<file path="config.mk">
export PLATFORM = asap7
export DESIGN_NAME = shift_add_mult_ctrl_flat
export DESIGN_NICKNAME = d
export VERILOG_FILES = /design/src/rtl/shift_add_mult_ctrl_if.sv /design/src/rtl/shift_add_mult_ctrl.sv /design/src/flat_wrapper.sv
export SDC_FILE = /design/constraint.sdc
export NUM_CORES = 1
export LEC_CHECK = 0
export BUFFER_PORTS_ARGS = -buffer_cell BUFx2_ASAP7_75t_R
export CORE_ASPECT_RATIO = 1.2
export CORE_MARGIN = 0.75
export CORE_UTILIZATION = 35
export CORNER = BC
export DETAILED_ROUTE_END_ITERATION = 10
export MAX_ROUTING_LAYER = M5
export SYNTH_ARGS = -nofsm -noshare
export SYNTH_HDL_FRONTEND = slang
export SYNTH_SLANG_ARGS = --single-unit
</file>
<file path="constraint.sdc">
# times in ps, capacitances in fF
create_clock -name clk -period 709 [get_ports clk]
set_input_delay 141.8 -clock clk [delete_from_list [all_inputs] [get_ports clk]]
set_output_delay 141.8 -clock clk [all_outputs]
set_load 2 [all_outputs]
</file>
<file path="src/rtl/shift_add_mult_ctrl_if.sv">
// Request/response bundle for the shift-and-add multiplier sequencer.
// master: requester drives start/a/b and watches ready/busy/done/product.
// slave:  sequencer side; drives the status flags and the registered product.
interface shift_add_mult_ctrl_if #(
  parameter int WIDTH = 64
);
  logic                 start;
  logic [WIDTH-1:0]     a;
  logic [WIDTH-1:0]     b;
  logic                 ready;
  logic                 busy;
  logic                 done;
  logic [2*WIDTH-1:0]   product;

  modport master (
    output start, a, b,
    input  ready, busy, done, product
  );

  modport slave (
    input  start, a, b,
    output ready, busy, done, product
  );
endinterface

</file>
<file path="src/rtl/shift_add_mult_ctrl.sv">
// Unsigned WIDTH x WIDTH -> 2*WIDTH multiply, one partial product per clock on a single adder.
// Latency: done pulses WIDTH cycles after the accept edge; start-to-start minimum is WIDTH+2 cycles.
// Backpressure: start is only taken while ready (IDLE); the requester holds start until accepted.
// Ports: clk, reset (sync, active-high); bus (slave): start/a/b in, ready/busy/done/product out.
module shift_add_mult_ctrl #(
  parameter int WIDTH = 64
) (
  input  logic                  clk,
  input  logic                  reset,
  shift_add_mult_ctrl_if.slave  bus
);

  localparam int CW = (WIDTH > 1) ? $clog2(WIDTH) : 1;

  typedef enum logic [1:0] {
    IDLE = 2'd0,
    RUN  = 2'd1,
    DONE = 2'd2
  } state_t;

  state_t           state;
  state_t           state_nxt;
  logic [WIDTH-1:0] mcand;
  logic [WIDTH-1:0] acc;
  logic [WIDTH-1:0] mq;
  logic [CW-1:0]    count;
  logic [WIDTH:0]   sum;
  logic             last;

  // The only adder: carry-out lands in sum[WIDTH] and becomes the new acc MSB.
  assign sum  = {1'b0, acc} + {1'b0, (mq[0] ? mcand : {WIDTH{1'b0}})};
  assign last = (count == CW'(WIDTH - 1));

  // State register
  always_ff @(posedge clk) begin
    if (reset) begin
      state <= IDLE;
    end else begin
      state <= state_nxt;
    end
  end

  // Next-state logic
  always_comb begin
    state_nxt = state;
    case (state)
      IDLE:    if (bus.start) state_nxt = RUN;
      RUN:     if (last)      state_nxt = DONE;
      DONE:                   state_nxt = IDLE;
      default:                state_nxt = IDLE;
    endcase
  end

  // Status outputs decoded from registered state only
  always_comb begin
    bus.ready = 1'b0;
    bus.busy  = 1'b0;
    bus.done  = 1'b0;
    case (state)
      IDLE:    bus.ready = 1'b1;
      RUN:     bus.busy  = 1'b1;
      DONE:    bus.done  = 1'b1;
      default: bus.ready = 1'b0;
    endcase
  end

  // Datapath: {acc, mq} doubles as the product register and the multiplier shifter.
  always_ff @(posedge clk) begin
    if (reset) begin
      mcand <= '0;
      acc   <= '0;
      mq    <= '0;
      count <= '0;
    end else begin
      case (state)
        IDLE: begin
          if (bus.start) begin
            mcand <= bus.a;
            mq    <= bus.b;
            acc   <= '0;
            count <= '0;
          end
        end
        RUN: begin
          // Right shift of {cout, sum, mq}: sum LSB moves into the top of mq.
          acc   <= sum[WIDTH:1];
          mq    <= {sum[0], mq[WIDTH-1:1]};
          count <= count + 1'b1;
        end
        default: begin
        end
      endcase
    end
  end

  assign bus.product = {acc, mq};

endmodule

</file>
<file path="src/flat_wrapper.sv">
// flat-port wrapper written by rule: the top's interface ports become plain ports
module shift_add_mult_ctrl_flat 
#(
  parameter int WIDTH = 64
)
  (clk, reset, bus_start, bus_a, bus_b, bus_ready, bus_busy, bus_done, bus_product);
  shift_add_mult_ctrl_if #(.WIDTH(WIDTH)) bus_i ();
  input  logic clk;
  input  logic reset;
  input wire logic [$bits(bus_i.start)-1:0] bus_start;
  input wire logic [$bits(bus_i.a)-1:0] bus_a;
  input wire logic [$bits(bus_i.b)-1:0] bus_b;
  output wire logic [$bits(bus_i.ready)-1:0] bus_ready;
  output wire logic [$bits(bus_i.busy)-1:0] bus_busy;
  output wire logic [$bits(bus_i.done)-1:0] bus_done;
  output wire logic [$bits(bus_i.product)-1:0] bus_product;
  assign bus_i.start = bus_start;
  assign bus_i.a = bus_a;
  assign bus_i.b = bus_b;
  assign bus_ready = bus_i.ready;
  assign bus_busy = bus_i.busy;
  assign bus_done = bus_i.done;
  assign bus_product = bus_i.product;
  shift_add_mult_ctrl #(.WIDTH(WIDTH)) u_core (.clk(clk), .reset(reset), .bus(bus_i));
endmodule
</file>
Word level (Yosys, flattened, before mapping)
Cells that the tools add are included.
- shift operators: 0
- divide/modulo/power cells: 0
- add/sub/neg operators: 2
- multiplexer cells: 13
- bitwise operators: 0
- $lt $le $gt $ge: 0
- reductions and logical operators: 5
- multiply operators: 0
- eq/ne operators: 5
- operators by type and width (kind ; count):
    64-bit one-hot mux with 2 select lines ; 2
    64-bit two-way mux ; 3
    64-bit by 64-bit adder with 65-bit output ; 1
    6-bit one-hot mux with 2 select lines ; 1
    6-bit by 1-bit adder with 6-bit output (second input constant) ; 1
    6-bit equality test (second input constant) ; 1
    6-bit two-way mux ; 1
    2-bit AND reduction ; 3
    2-bit two-way mux ; 2
    2-bit one-hot mux with 2 select lines ; 1
    1-bit two-way mux ; 3
    2-bit by 1-bit equality test with 1-bit output (second input constant) ; 1
    2-bit equality test (second input constant) ; 1
    2-bit zero test ; 1
    2-bit by 1-bit != test with 1-bit output (second input constant) ; 1
    2-bit != test (second input constant) ; 1
    2-bit nonzero test ; 1
- latch bits: 0
- memories kept: 0
- input bits: 131
- ROM bits: 0
- RAM bits: 0
- register bits after elaboration: 200

Logic depth before layout (Yosys ltp)
Gate-level depths: netlist (run 1).
- depth in word-level cells: 3
- mapped depth: 18
- mapped depth without buffers: 12

Worst setup path before layout (run 1)
Ideal clock, no wire load.
- path type: register -> register
- from: register u_core.mq[0]
- to: register u_core.acc[41]
- cell stages (with the launch flop): 19
- library setup time: 15.4 ps
- data arrival time: 451.2 ps
- period minus slack after synthesis: 466.6 ps
- data required time: 693.6 ps
- buffers on the path: 6
- path slack: 242.4 ps
- path through: DFFHQNx1 BUFx12f BUFx12f BUFx6f BUFx4f BUFx3 BUFx2 OR3x1 INVx1 FAx1 NOR3x1 AO221x1 AO32x1 AOI21x1 AO211x2 AOI211x1 AO21x2 XOR2x2 AO32x1
- cells in the longest elaborated chain, start to end: 3
- RTL lines (what ; RTL line ; RTL):
    start, declared ; shift_add_mult_ctrl.sv:25 ; logic [WIDTH-1:0] mq;
    start signal, assigned ; shift_add_mult_ctrl.sv:79 ; mq <= bus.b;
    start signal, assigned ; shift_add_mult_ctrl.sv:87 ; mq <= {sum[0], mq[WIDTH-1:1]};
    64-bit two-way mux ; shift_add_mult_ctrl.sv:31 ; assign sum = {1'b0, acc} + {1'b0, (mq[0] ? mcand : {WIDTH{1'b0}})};
    64-bit by 64-bit adder with 65-bit output ; shift_add_mult_ctrl.sv:31 ;
    64-bit one-hot mux with 2 select lines ; shift_add_mult_ctrl.sv:75 ; case (state)
    end signal, assigned ; shift_add_mult_ctrl.sv:86 ; acc <= sum[WIDTH:1];
    end, declared ; shift_add_mult_ctrl.sv:24 ; logic [WIDTH-1:0] acc;
No other way between the ends.
A chain may end at the register's enable or synchronous reset.

Worst setup path after layout (run 1)
- from: register u_core.mq[0]
- to: register u_core.acc[42]
Same word-level chain as after synthesis.

==> out/metrics.yaml, run 1 <==
detailed_routing:
  avgViaCountPerCell: 8.152
  via_count: 18640
  detail-route-antenna-nets: 0
  wirelength_mm: 6.271
  dr.first_iter.drc_count: 422
  drtPass1Iterations: 6
  routedWlPerCell_um: 2.742
  drc: 0
yosys:
  ys_seq_elements: 200
  synth-adder-area-share: 0.02001
  synthSimpleGateAreaFrac: 0.2047
  ys_types: 47
  avgSynthCellArea_sq_um: 0.1236
  synth_comb_area_leader: "compound AO/OA/AOI/OAI gates"
  syn_inst: 1940
  synth-xor-area-share: 0.1063
  synth.net_count: 2072
  synth_flop_cell: "DFFHQNx1"
  yosysSeqAreaShare: 0.2433
  synth-compound-area-share: 0.3383
  synth_warnings: 1
  synth-async-reset-ratio: 0
  netlist_area_sq_um: 239.7
global_route:
  grt_max_degree: 134
  grt_usage: 0.1265
  grt_overflow_total: 0
  first_global_vias: 16930
  grt_pass1_wl_mm: 9.383
timing:
  worst_slack_ps: 227.9
  max_freq_mhz: 2079
  rsz0062_at_grt: "false"
  fin_crit_ps: 481.1
  finalSetupTns_ps: 0
  timing.final.crit_share: 0.6786
  hold_ws_ps: 42.73
  slew_headroom: 0.01558
  clock_skew_ps: 13.82
  setup_viol: 0
  hold_violations: 0
  finalMaxSlewViolations: 0
  worstMarginPinSlew_ps: 315.0
setup_path:
  crit_start: "u_core.mq[0]"
  worstPathArrival_ps: 537
  required_ps: 765
  crit_top_cell: "AO32x1"
  startpoint_type: "flop"
  crit_buf_inv: 1
  path_cells: "BUFx6f > NOR2x1 > XNOR2x1 > AO32x1 > AO21x1 > AO32x1 > AO221x1 > AO21x1 > XOR2x2 > AO32x1"
  max_stage_delay_ps: 81
  r2r_start: "u_core.mq[0]"
  worstPathMaxFanout: 76
  crit_family: "compound AO/OA/AOI/OAI gates"
  critPathSlowestCell: "DFFHQNx3"
  crit_type: "reg2reg"
  endpoint_kind: "flop"
power:
  p_leak_nw: 168.3
  power.share.clock: 0.400
  switching_share: 0.3102
  power_switching_mw: 0.3897
  pwr-share-comb: 0.200
  peakVddDrop_v: 0.002506
  seqPwrFrac: 0.401
  power.density_nw_per_um2: 4777
  p_int_mw: 0.8664
  total_power_mw: 1.256
clock_network:
  clkLatencyLatePin_ps: 71
  clk_root_buffer_cell: "BUFx8"
  h-tree-depth: 4
  cts_buffer_depth: 2
  tritoncts: "done"
  cts_buffers: 17
  cts.sinks: 200
  post-cts-setup-buffer-count: 0
  postCtsHoldBufs: 0
  ctsResizeCount: 0
  clk_pin_slew_ps: 13
layout:
  layout-drive-gt1-share: 0.4194
  area_growth_pct: 9.695
  num_antenna_cells: 0
  finalCoreUtilization: 0.3886
  layout.cells.non_filler: 2287
  fin_nets: 2196
  final_cell_area_sq_um: 263.0
  fill_cells: 3268
floorplan:
  row_count: 105
  ioPinCount: 262
  die_area_sq_um: 766.0
  start_util: 0.3543
  dieHeight_um: 30.17
  core-area_sq_um: 676.7
  dieWidth_um: 25.39
placement:
  dp_cells: 2255
  dp.final_hpwl_mm: 4.670
  io_buffers: 261
  post_dp_cell_area_sq_um: 253.1
  post-place-ws_ps: 189.8
  place_congestion: 0.6554
status:
  status: "finished, final reports clean"
hold_path:
  min_from: "u_core.mq[61]"
  hold_class: "reg2reg"
flow_run:
  drv_cap: 0
==> kinds of logic after synthesis <==
kind of cell,count (synthesis)
and+or+nand+nor,543
xor gates and xnor gates,158
adders and majority gates,36
DFF,200
buffers and inverters,344
AOI/OAI and AO/OA,659
==> layout make-up <==
cell class / instances / area [sq um] / share of cell area
clock buffers: 20 / 6.299 / 0.02395
clock inverters: 12 / 3.587 / 0.01364
inverters: 177 / 7.757 / 0.02950
multi-input cells: 1396 / 160.6 / 0.6106
flip-flops and latches: 200 / 58.35 / 0.2219
well taps: 210 / 6.124 / 0.02329
repair buffers: 272 / 20.28 / 0.07712
==> power groups by stage <==
stage | combinational (mW) | sequential (mW) | clock [mW]
4_1_cts | 0.250 | 0.504 | 0.509
5_1_grt | 0.262 | 0.505 | 0.524
2_1_floorplan | 0.225 | 0.497 | 0
3_5_place_dp | 0.249 | 0.516 | 0
3_3_place_gp | 0.248 | 0.516 | 0
6_report | 0.251 | 0.503 | 0.502
==> layout by cell type (no fill, tap or decap), types with 8 or more instances in the layout <==
cell type and n:
XOR2x2 71, AND4x1 41, OAI22x1 16, OR2x2 37
AOI21x1 27, NAND3x1 8, AND2x2 130, XNOR2x2 78
AO31x2 12, AO221x1 17, XNOR2x1 8, MAJx2 35
OA211x2 153, OR3x1 23, AND3x1 31, NAND2x1 153
NOR2x1 107, AO21x1 149, INVx1 176, BUFx16f 16
OAI21x1 34, AOI211x1 72, DFFHQNx1 199, AOI221x1 9
AO32x1 118, BUFx2 261, OA21x2 25
==> worst register-to-register path, delay by kind of cell (launching register included) <==
kind                   cells  stage delay (ps)
flip-flops                 1               81
AND/OR/NAND/NOR            1              137
XOR/XNOR                   2               54
AO/OA/AOI/OAI              6              164
buffers and inverters      1               40
==> state kept, by name, indices dropped and copies added (netlist names) <==
signal        cells
u_core.mcand     64
u_core.state      2
u_core.mq        64
u_core.count      6
u_core.acc       64
==> synth_stat cells, types with 4 or more instances <==
master | n | area (sq um)
OR3x1 | 23 | 2.012
BUFx2 | 146 | 10.64
AOI221x1 | 9 | 1.837
AO211x2 | 5 | 1.166
BUFx6f | 5 | 0.7290
AO22x1 | 4 | 0.5249
AO32x1 | 118 | 13.76
OAI22x1 | 16 | 2.333
AND3x1 | 31 | 2.712
OR4x1 | 5 | 0.5103
OA211x2 | 153 | 17.85
NOR2x1 | 107 | 9.360
AND4x1 | 41 | 4.184
DFFHQNx1 | 200 | 58.32
AND2x2 | 130 | 11.37
OA21x2 | 25 | 2.552
NAND2x1 | 155 | 13.56
AO221x1 | 17 | 2.479
XNOR2x1 | 8 | 1.400
OAI21x1 | 34 | 3.966
OR2x2 | 37 | 3.237
INVx1 | 177 | 7.742
AOI21x1 | 27 | 3.149
OA31x2 | 5 | 1.094
XOR2x2 | 71 | 11.39
AO31x2 | 12 | 2.799
MAJx2 | 35 | 4.593
BUFx3 | 11 | 0.9623
AO21x1 | 149 | 13.03
AOI211x1 | 72 | 12.60
XNOR2x2 | 78 | 12.51
NAND3x1 | 8 | 1.283
==> routing by layer <==
metal / track usage / wire length, um / vias to the layer above
M6: - / 0 / 0
M7: - / 0 / -
M5: 0.02281 / 178 / 0
M4: 0.03060 / 580 / 132
M1: - / - / 7144
M3: 0.1953 / 3018 / 1000
M2: 0.2239 / 2495 / 10370
==> worst paths after layout <==
check                    to  slack [ps]  cells after the start
min           u_core.mq[61]          43                      1
max          u_core.acc[42]         228                     10
min reg2reg   u_core.mq[61]          43                      1
max reg2reg  u_core.acc[42]         228                     10
No activity file was read; power rests on OpenSTA's default activity.
==> run 2, diff against run 1 <==
==> constraint.sdc (replaced) <==
# times in ps, capacitances in fF
create_clock -name clk -period 409 [get_ports clk]
set_input_delay 81.8 -clock clk [delete_from_list [all_inputs] [get_ports clk]]
set_output_delay 81.8 -clock clk [all_outputs]
set_load 2 [all_outputs]
==> out/metrics.yaml, run 2 (synthesis gave the netlist of run 1 again) <==
power:
  pwr-share-comb: 0.206  # was 0.200
  p_leak_nw: 168.9  # was 168.3 nW
  power.share.clock: 0.387  # was 0.400
  peakVddDrop_v: 0.004510  # was 0.002506 V
  switching_share: 0.3212  # was 0.3102
  power.density_nw_per_um2: 8129  # was 4777 nW/um^2
  p_int_mw: 1.450  # was 0.8664 mW
  seqPwrFrac: 0.407  # was 0.401
  total_power_mw: 2.136  # was 1.256 mW
  power_switching_mw: 0.6861  # was 0.3897 mW
layout:
  fill_cells: 3248  # was 3268
  regArea_sq_um: 58.35  # unchanged
  fin_nets: 2205  # was 2196
  top_regs: "u_core.acc (64), u_core.mcand (64), u_core.mq (64)"  # unchanged
  layout.cells.non_filler: 2296  # was 2287
  final_common_cell: "BUFx2"  # unchanged
  multi_input_area_sq_um: 160.7  # was 160.6 sq um
  layout_common_cells: "BUFx2, DFFHQNx1, INVx1, NAND2x1, OA211x2"  # unchanged
  layout-drive-gt1-share: 0.4219  # was 0.4194
  num_antenna_cells: 0  # unchanged
  area_growth_pct: 9.598  # was 9.695%
  finalCoreUtilization: 0.3883  # was 0.3886
  final_cell_area_sq_um: 262.7  # was 263.0 sq um
timing:
  slew_headroom: 0.4439  # was 0.01558
  finalSetupTns_ps: 0  # unchanged
  max_freq_mhz: 2672  # was 2079 MHz
  finalMaxSlewViolations: 0  # unchanged
  setup_viol: 0  # unchanged
  clock_skew_ps: 11.01  # was 13.82 ps
  timing.final.crit_share: 0.9151  # was 0.6786
  worstMarginPinSlew_ps: 178.0  # was 315.0 ps
  hold_violations: 0  # unchanged
  hold_ws_ps: 33.34  # was 42.73 ps
  fin_crit_ps: 374.3  # was 481.1 ps
  rsz0062_at_grt: "false"  # unchanged
  worst_slack_ps: 34.73  # was 227.9 ps
clock_network:
  cts_buffer_depth: 2  # unchanged
  post-cts-setup-buffer-count: 0  # unchanged
  clkLatencyLatePin_ps: 69  # was 71 ps
  clk_pin_slew_ps: 16  # was 13 ps
  cts.sinks: 200  # unchanged
  h-tree-depth: 4  # unchanged
  tritoncts: "done"  # unchanged
  postCtsHoldBufs: 0  # unchanged
  clk_root_buffer_cell: "BUFx8"  # unchanged
  ctsResizeCount: 0  # unchanged
  cts_buffers: 17  # unchanged
placement:
  post-place-ws_ps: 33.57  # was 189.8 ps
  dp_cells: 2264  # was 2255
  io_buffers: 261  # unchanged
  post_dp_cell_area_sq_um: 254.1  # was 253.1 sq um
  place_congestion: 0.6510  # was 0.6554
  dp.final_hpwl_mm: 4.856  # was 4.670 mm
setup_path:
  required_ps: 466  # was 765 ps
  critPathSlowestCell: "DFFHQNx3"  # unchanged
  crit_end: "u_core.acc[42]"  # unchanged
  rr_endpoint: "u_core.acc[42]"  # unchanged
  rrSetupSlack_ps: 35  # was 228 ps
  max_stage_delay_ps: 60  # was 81 ps
  worstPathArrival_ps: 431  # was 537 ps
  r2r_start: "u_core.mq[0]"  # unchanged
  reg2reg_depth: 10  # unchanged
  crit_top_cell: "AO21x1"  # was AO32x1
  worstPathMaxFanout: 37  # was 76
  crit_start: "u_core.mq[0]"  # unchanged
  endpoint_kind: "flop"  # unchanged
  path_cells: "BUFx3 > NOR2x1 > XNOR2x2 > AO32x1 > AO21x1 > AO21x1 > AO221x1 > AO21x1 > XOR2x2 > AO32x1"  # was BUFx6f > NOR2x1 > XNOR2x1 > AO32x1 > AO21x1 > AO32x1 > AO221x1 > AO21x1 > XOR2x2 > AO32x1
  startpoint_type: "flop"  # unchanged
  crit_type: "reg2reg"  # unchanged
floorplan:
  start_util: 0.3543  # unchanged
  row_count: 105  # unchanged
  ioPinCount: 262  # unchanged
  core-area_sq_um: 676.7  # unchanged
  die_area_sq_um: 766.0  # unchanged
  dieHeight_um: 30.17  # unchanged
  dieWidth_um: 25.39  # unchanged
detailed_routing:
  avgViaCountPerCell: 8.243  # was 8.152
  m4_length_um: 603  # was 580 um
  drc: 0  # unchanged
  dr_wl_m3_mm: 3.106  # was 3.018 mm
  wirelength_mm: 6.458  # was 6.271 mm
  m2_length_mm: 2.490  # was 2.495 mm
  detail-route-antenna-nets: 0  # unchanged
  via_count: 18930  # was 18.64k
  drtPass1Iterations: 4  # was 6
  dr.first_iter.drc_count: 440  # was 422
  routedWlPerCell_um: 2.813  # was 2.742 um
global_route:
  grt_overflow_total: 0  # unchanged
  grt_pass1_wl_mm: 9.608  # was 9.383 mm
  first_global_vias: 17100  # was 16.93k
  grt_max_degree: 90  # was 134
  grt_usage: 0.1300  # was 0.1265
status:
  status: "finished, final reports clean"  # unchanged
flow_run:
  drv_cap: 0  # unchanged
hold_path:
  hold_class: "in2reg"  # was reg2reg
-- run 2: worst min path at each step --
stage / to / slack, ps / from / depth (start not counted)
global placement: u_core.mq[6] / 42 / u_core.mq[6] / 1
CTS: u_core.mcand[38] / 23 / bus_a[38] / 2
global route: u_core.mcand[47] / 28 / bus_a[47] / 2
finish: u_core.mcand[32] / 33 / bus_a[32] / 2
floorplan: u_core.mq[10] / 41 / u_core.mq[10] / 1
detailed placement: u_core.mq[58] / 42 / u_core.mq[58] / 1
-- run 2: routing by layer --
| metal | global-route usage | up-vias | part of all wire |
|---|---|---|---|
| M7 | - | - | 0 |
| M6 | - | 0 | 0 |
| M5 | 0.03154 | 0 | 0.040 |
| M4 | 0.02807 | 173 | 0.093 |
| M3 | 0.2003 | 1120 | 0.48 |
| M2 | 0.2265 | 10470 | 0.39 |
| M1 | - | 7165 | - |
-- run 2: critical path: cells and delay by family (launching register included) --
family                    cells  cell delay [ps]
xor gates and xnor gates      2               57
DFF                           1               60
and+or+nand+nor               1               27
AOI/OAI and AO/OA             6              151
buffers and inverters         1               29
-- run 2: cell type report --
type                       instances  share of cell area
sequential                       200              0.2221
inverter                         177             0.02952
multi-input combinational       1396              0.6115
timing repair buffer             281             0.08085
clock inverter                    14             0.01160
tap                              210             0.02331
clock buffer                      18             0.02109
-- run 2: power by group through the flow --
stage,combinational [mW],clock [mW],sequential [mW]
after CTS,0.440,0.840,0.869
after floorplan,0.394,0,0.861
after detailed placement,0.438,0,0.892
after global placement,0.437,0,0.891
final,0.440,0.827,0.869
after global routing,0.460,0.864,0.872
==> run 3, diff against run 2 <==
--- a/config.mk
+++ b/config.mk
@@ -12,6 +12,7 @@
 export CORNER = BC
 export DETAILED_ROUTE_END_ITERATION = 10
 export MAX_ROUTING_LAYER = M5
+export RECOVER_POWER = 25
 export SYNTH_ARGS = -nofsm -noshare
 export SYNTH_HDL_FRONTEND = slang
 export SYNTH_SLANG_ARGS = --single-unit
==> out/metrics.yaml, run 3 (synthesis gave the netlist of run 1 again) <==
status:
  status: "finished with violations"  # was finished, final reports clean
  violations: "capacitance limit, slew limit"
setup_path:
  worstPathArrival_ps: 430  # was 431 ps
  required_ps: 467  # was 466 ps
  path_depth: 10  # unchanged
  path_cells: "BUFx3 > NOR2x1 > XNOR2x2 > AO32x1 > AO21x1 > AO21x1 > AO221x1 > AO21x1 > XOR2x2 > AO32x1"  # unchanged
  rrSetupSlack_ps: 36  # was 35 ps
  startpoint_type: "flop"  # unchanged
  worstPathMaxFanout: 37  # unchanged
  endpoint_kind: "flop"  # unchanged
  crit_top_cell: "AO21x1"  # unchanged
  critPathSlowestCell: "DFFHQNx3"  # unchanged
  crit_type: "reg2reg"  # unchanged
  crit_buf_inv: 1  # unchanged
  crit_family: "compound AO/OA/AOI/OAI gates"  # unchanged
  max_stage_delay_ps: 60  # about the same
  reg2reg_depth: 10  # unchanged
clock_network:
  clk_root_buffer_cell: "BUFx8"  # unchanged
  clkLatencyLatePin_ps: 70  # was 69 ps
  clk_pin_slew_ps: 13  # was 16 ps
  cts.sinks: 200  # unchanged
  cts_buffers: 17  # unchanged
  cts_buffer_depth: 2  # unchanged
  ctsResizeCount: 0  # unchanged
  h-tree-depth: 4  # unchanged
  post-cts-setup-buffer-count: 0  # unchanged
  tritoncts: "done"  # unchanged
  postCtsHoldBufs: 0  # unchanged
detailed_routing:
  avgViaCountPerCell: 8.195  # was 8.243
  via_count: 18820  # was 18.93k
  detail-route-antenna-nets: 0  # unchanged
  dr.first_iter.drc_count: 438  # was 440
  routedWlPerCell_um: 2.811  # was 2.813 um
  drc: 0  # unchanged
  drtPass1Iterations: 4  # unchanged
  wirelength_mm: 6.453  # was 6.458 mm
hold_path:
  hold_class: "in2reg"  # unchanged
  holdPathStages: 2  # unchanged
floorplan:
  dieWidth_um: 25.39  # unchanged
  core-area_sq_um: 676.7  # unchanged
  ioPinCount: 262  # unchanged
  start_util: 0.3543  # unchanged
  die_area_sq_um: 766.0  # unchanged
  row_count: 105  # unchanged
  dieHeight_um: 30.17  # unchanged
timing:
  finalMaxSlewViolations: 90  # was 0
  clock_skew_ps: 13.72  # was 11.01 ps
  max_freq_mhz: 2682  # was 2672 MHz
  hold_ws_ps: 32.35  # was 33.34 ps
  rsz0062_at_grt: "false"  # unchanged
  timing.final.crit_share: 0.9116  # was 0.9151
  worstMarginPinSlew_ps: 352.9  # was 178.0 ps
  hold_violations: 0  # unchanged
  slew_headroom: -0.1027  # was 0.4439
  setup_viol: 0  # unchanged
  fin_crit_ps: 372.8  # was 374.3 ps
layout:
  layout-drive-gt1-share: 0.4209  # was 0.4219
  layout_common_cells: "BUFx2, DFFHQNx1, INVx1, NAND2x1, OA211x2"  # unchanged
  top_regs: "u_core.acc (64), u_core.mcand (64), u_core.mq (64)"  # unchanged
  fill_cells: 3248  # unchanged
  area_growth_pct: 9.470  # was 9.598%
  layout.cells.non_filler: 2296  # unchanged
  fin_nets: 2205  # unchanged
  final_common_cell: "BUFx2"  # unchanged
  num_antenna_cells: 0  # unchanged
power:
  p_leak_nw: 168.5  # was 168.9 nW
  peakVddDrop_v: 0.004508  # was 0.004510 V
  power.density_nw_per_um2: 8145  # was 8129 nW/um^2
placement:
  dp.final_hpwl_mm: 4.856  # unchanged
  dp_cells: 2264  # unchanged
  place_congestion: 0.6510  # unchanged
  io_buffers: 261  # unchanged
global_route:
  grt_usage: 0.1300  # unchanged
  grt_max_degree: 90  # unchanged
  first_global_vias: 17100  # unchanged
  grt_pass1_wl_mm: 9.608  # unchanged
  grt_overflow_total: 0  # unchanged
flow_run:
  drv_cap: 1  # was 0
==> run 3: layer usage <==
| metal | GRT usage | up-vias | routed length, um |
|---|---|---|---|
| M5 | 0.03154 | 0 | 253 |
| M2 | 0.2265 | 10440 | 2490 |
| M6 | - | 0 | 0 |
| M7 | - | - | 0 |
| M4 | 0.02807 | 171 | 597 |
| M1 | - | 7164 | - |
| M3 | 0.2003 | 1044 | 3111 |
==> run 3: metrics by stage <==
| step | setup TNS [ps] | total power, mW | util | instance area, sq um | worst slack (ps) |
|---|---|---|---|---|---|
| 3_3_place_gp | 0 | 1.328 | 0.3756 | 254.1 | 34.63 |
| 4_1_cts | 0 | 2.149 | 0.3883 | 262.7 | 43.15 |
| 2_1_floorplan | -78.69 | 1.256 | - | 240.4 | -15.11 |
| 5_1_grt | 0 | 2.198 | 0.3878 | 262.4 | 22.75 |
| 6_report | 0 | 2.138 | 0.3878 | 262.4 | 36.17 |
| 3_5_place_dp | 0 | 1.329 | 0.3756 | 254.1 | 33.57 |
==> run 3: layout make-up <==
type,instances,area [sq um],share of cell area
multi-input combinational,1396,160.6,0.6120
tap,210,6.124,0.02333
inverter,177,7.742,0.02950
clock inverter,14,3.047,0.01161
clock buffer,18,5.540,0.02111
sequential,200,58.35,0.2223
timing repair buffer,281,21.01,0.08006
==> run 3: report_power, final <==
part / internal (mW) / total (mW) / leakage (nW) / switching [mW]
combinational: 0.221 / 0.442 / 129 / 0.221
clock: 0.433 / 0.827 / 7.36 / 0.394
sequential: 0.798 / 0.869 / 32.5 / 0.0707
==> run 3: final timing paths <==
kind,to,from
worst max register to register,u_core.acc[42],u_core.mq[0]
worst min register to register,u_core.mq[33],u_core.mq[33]
worst min-delay path,u_core.mcand[38],bus_a[38]
worst max-delay path,u_core.acc[42],u_core.mq[0]
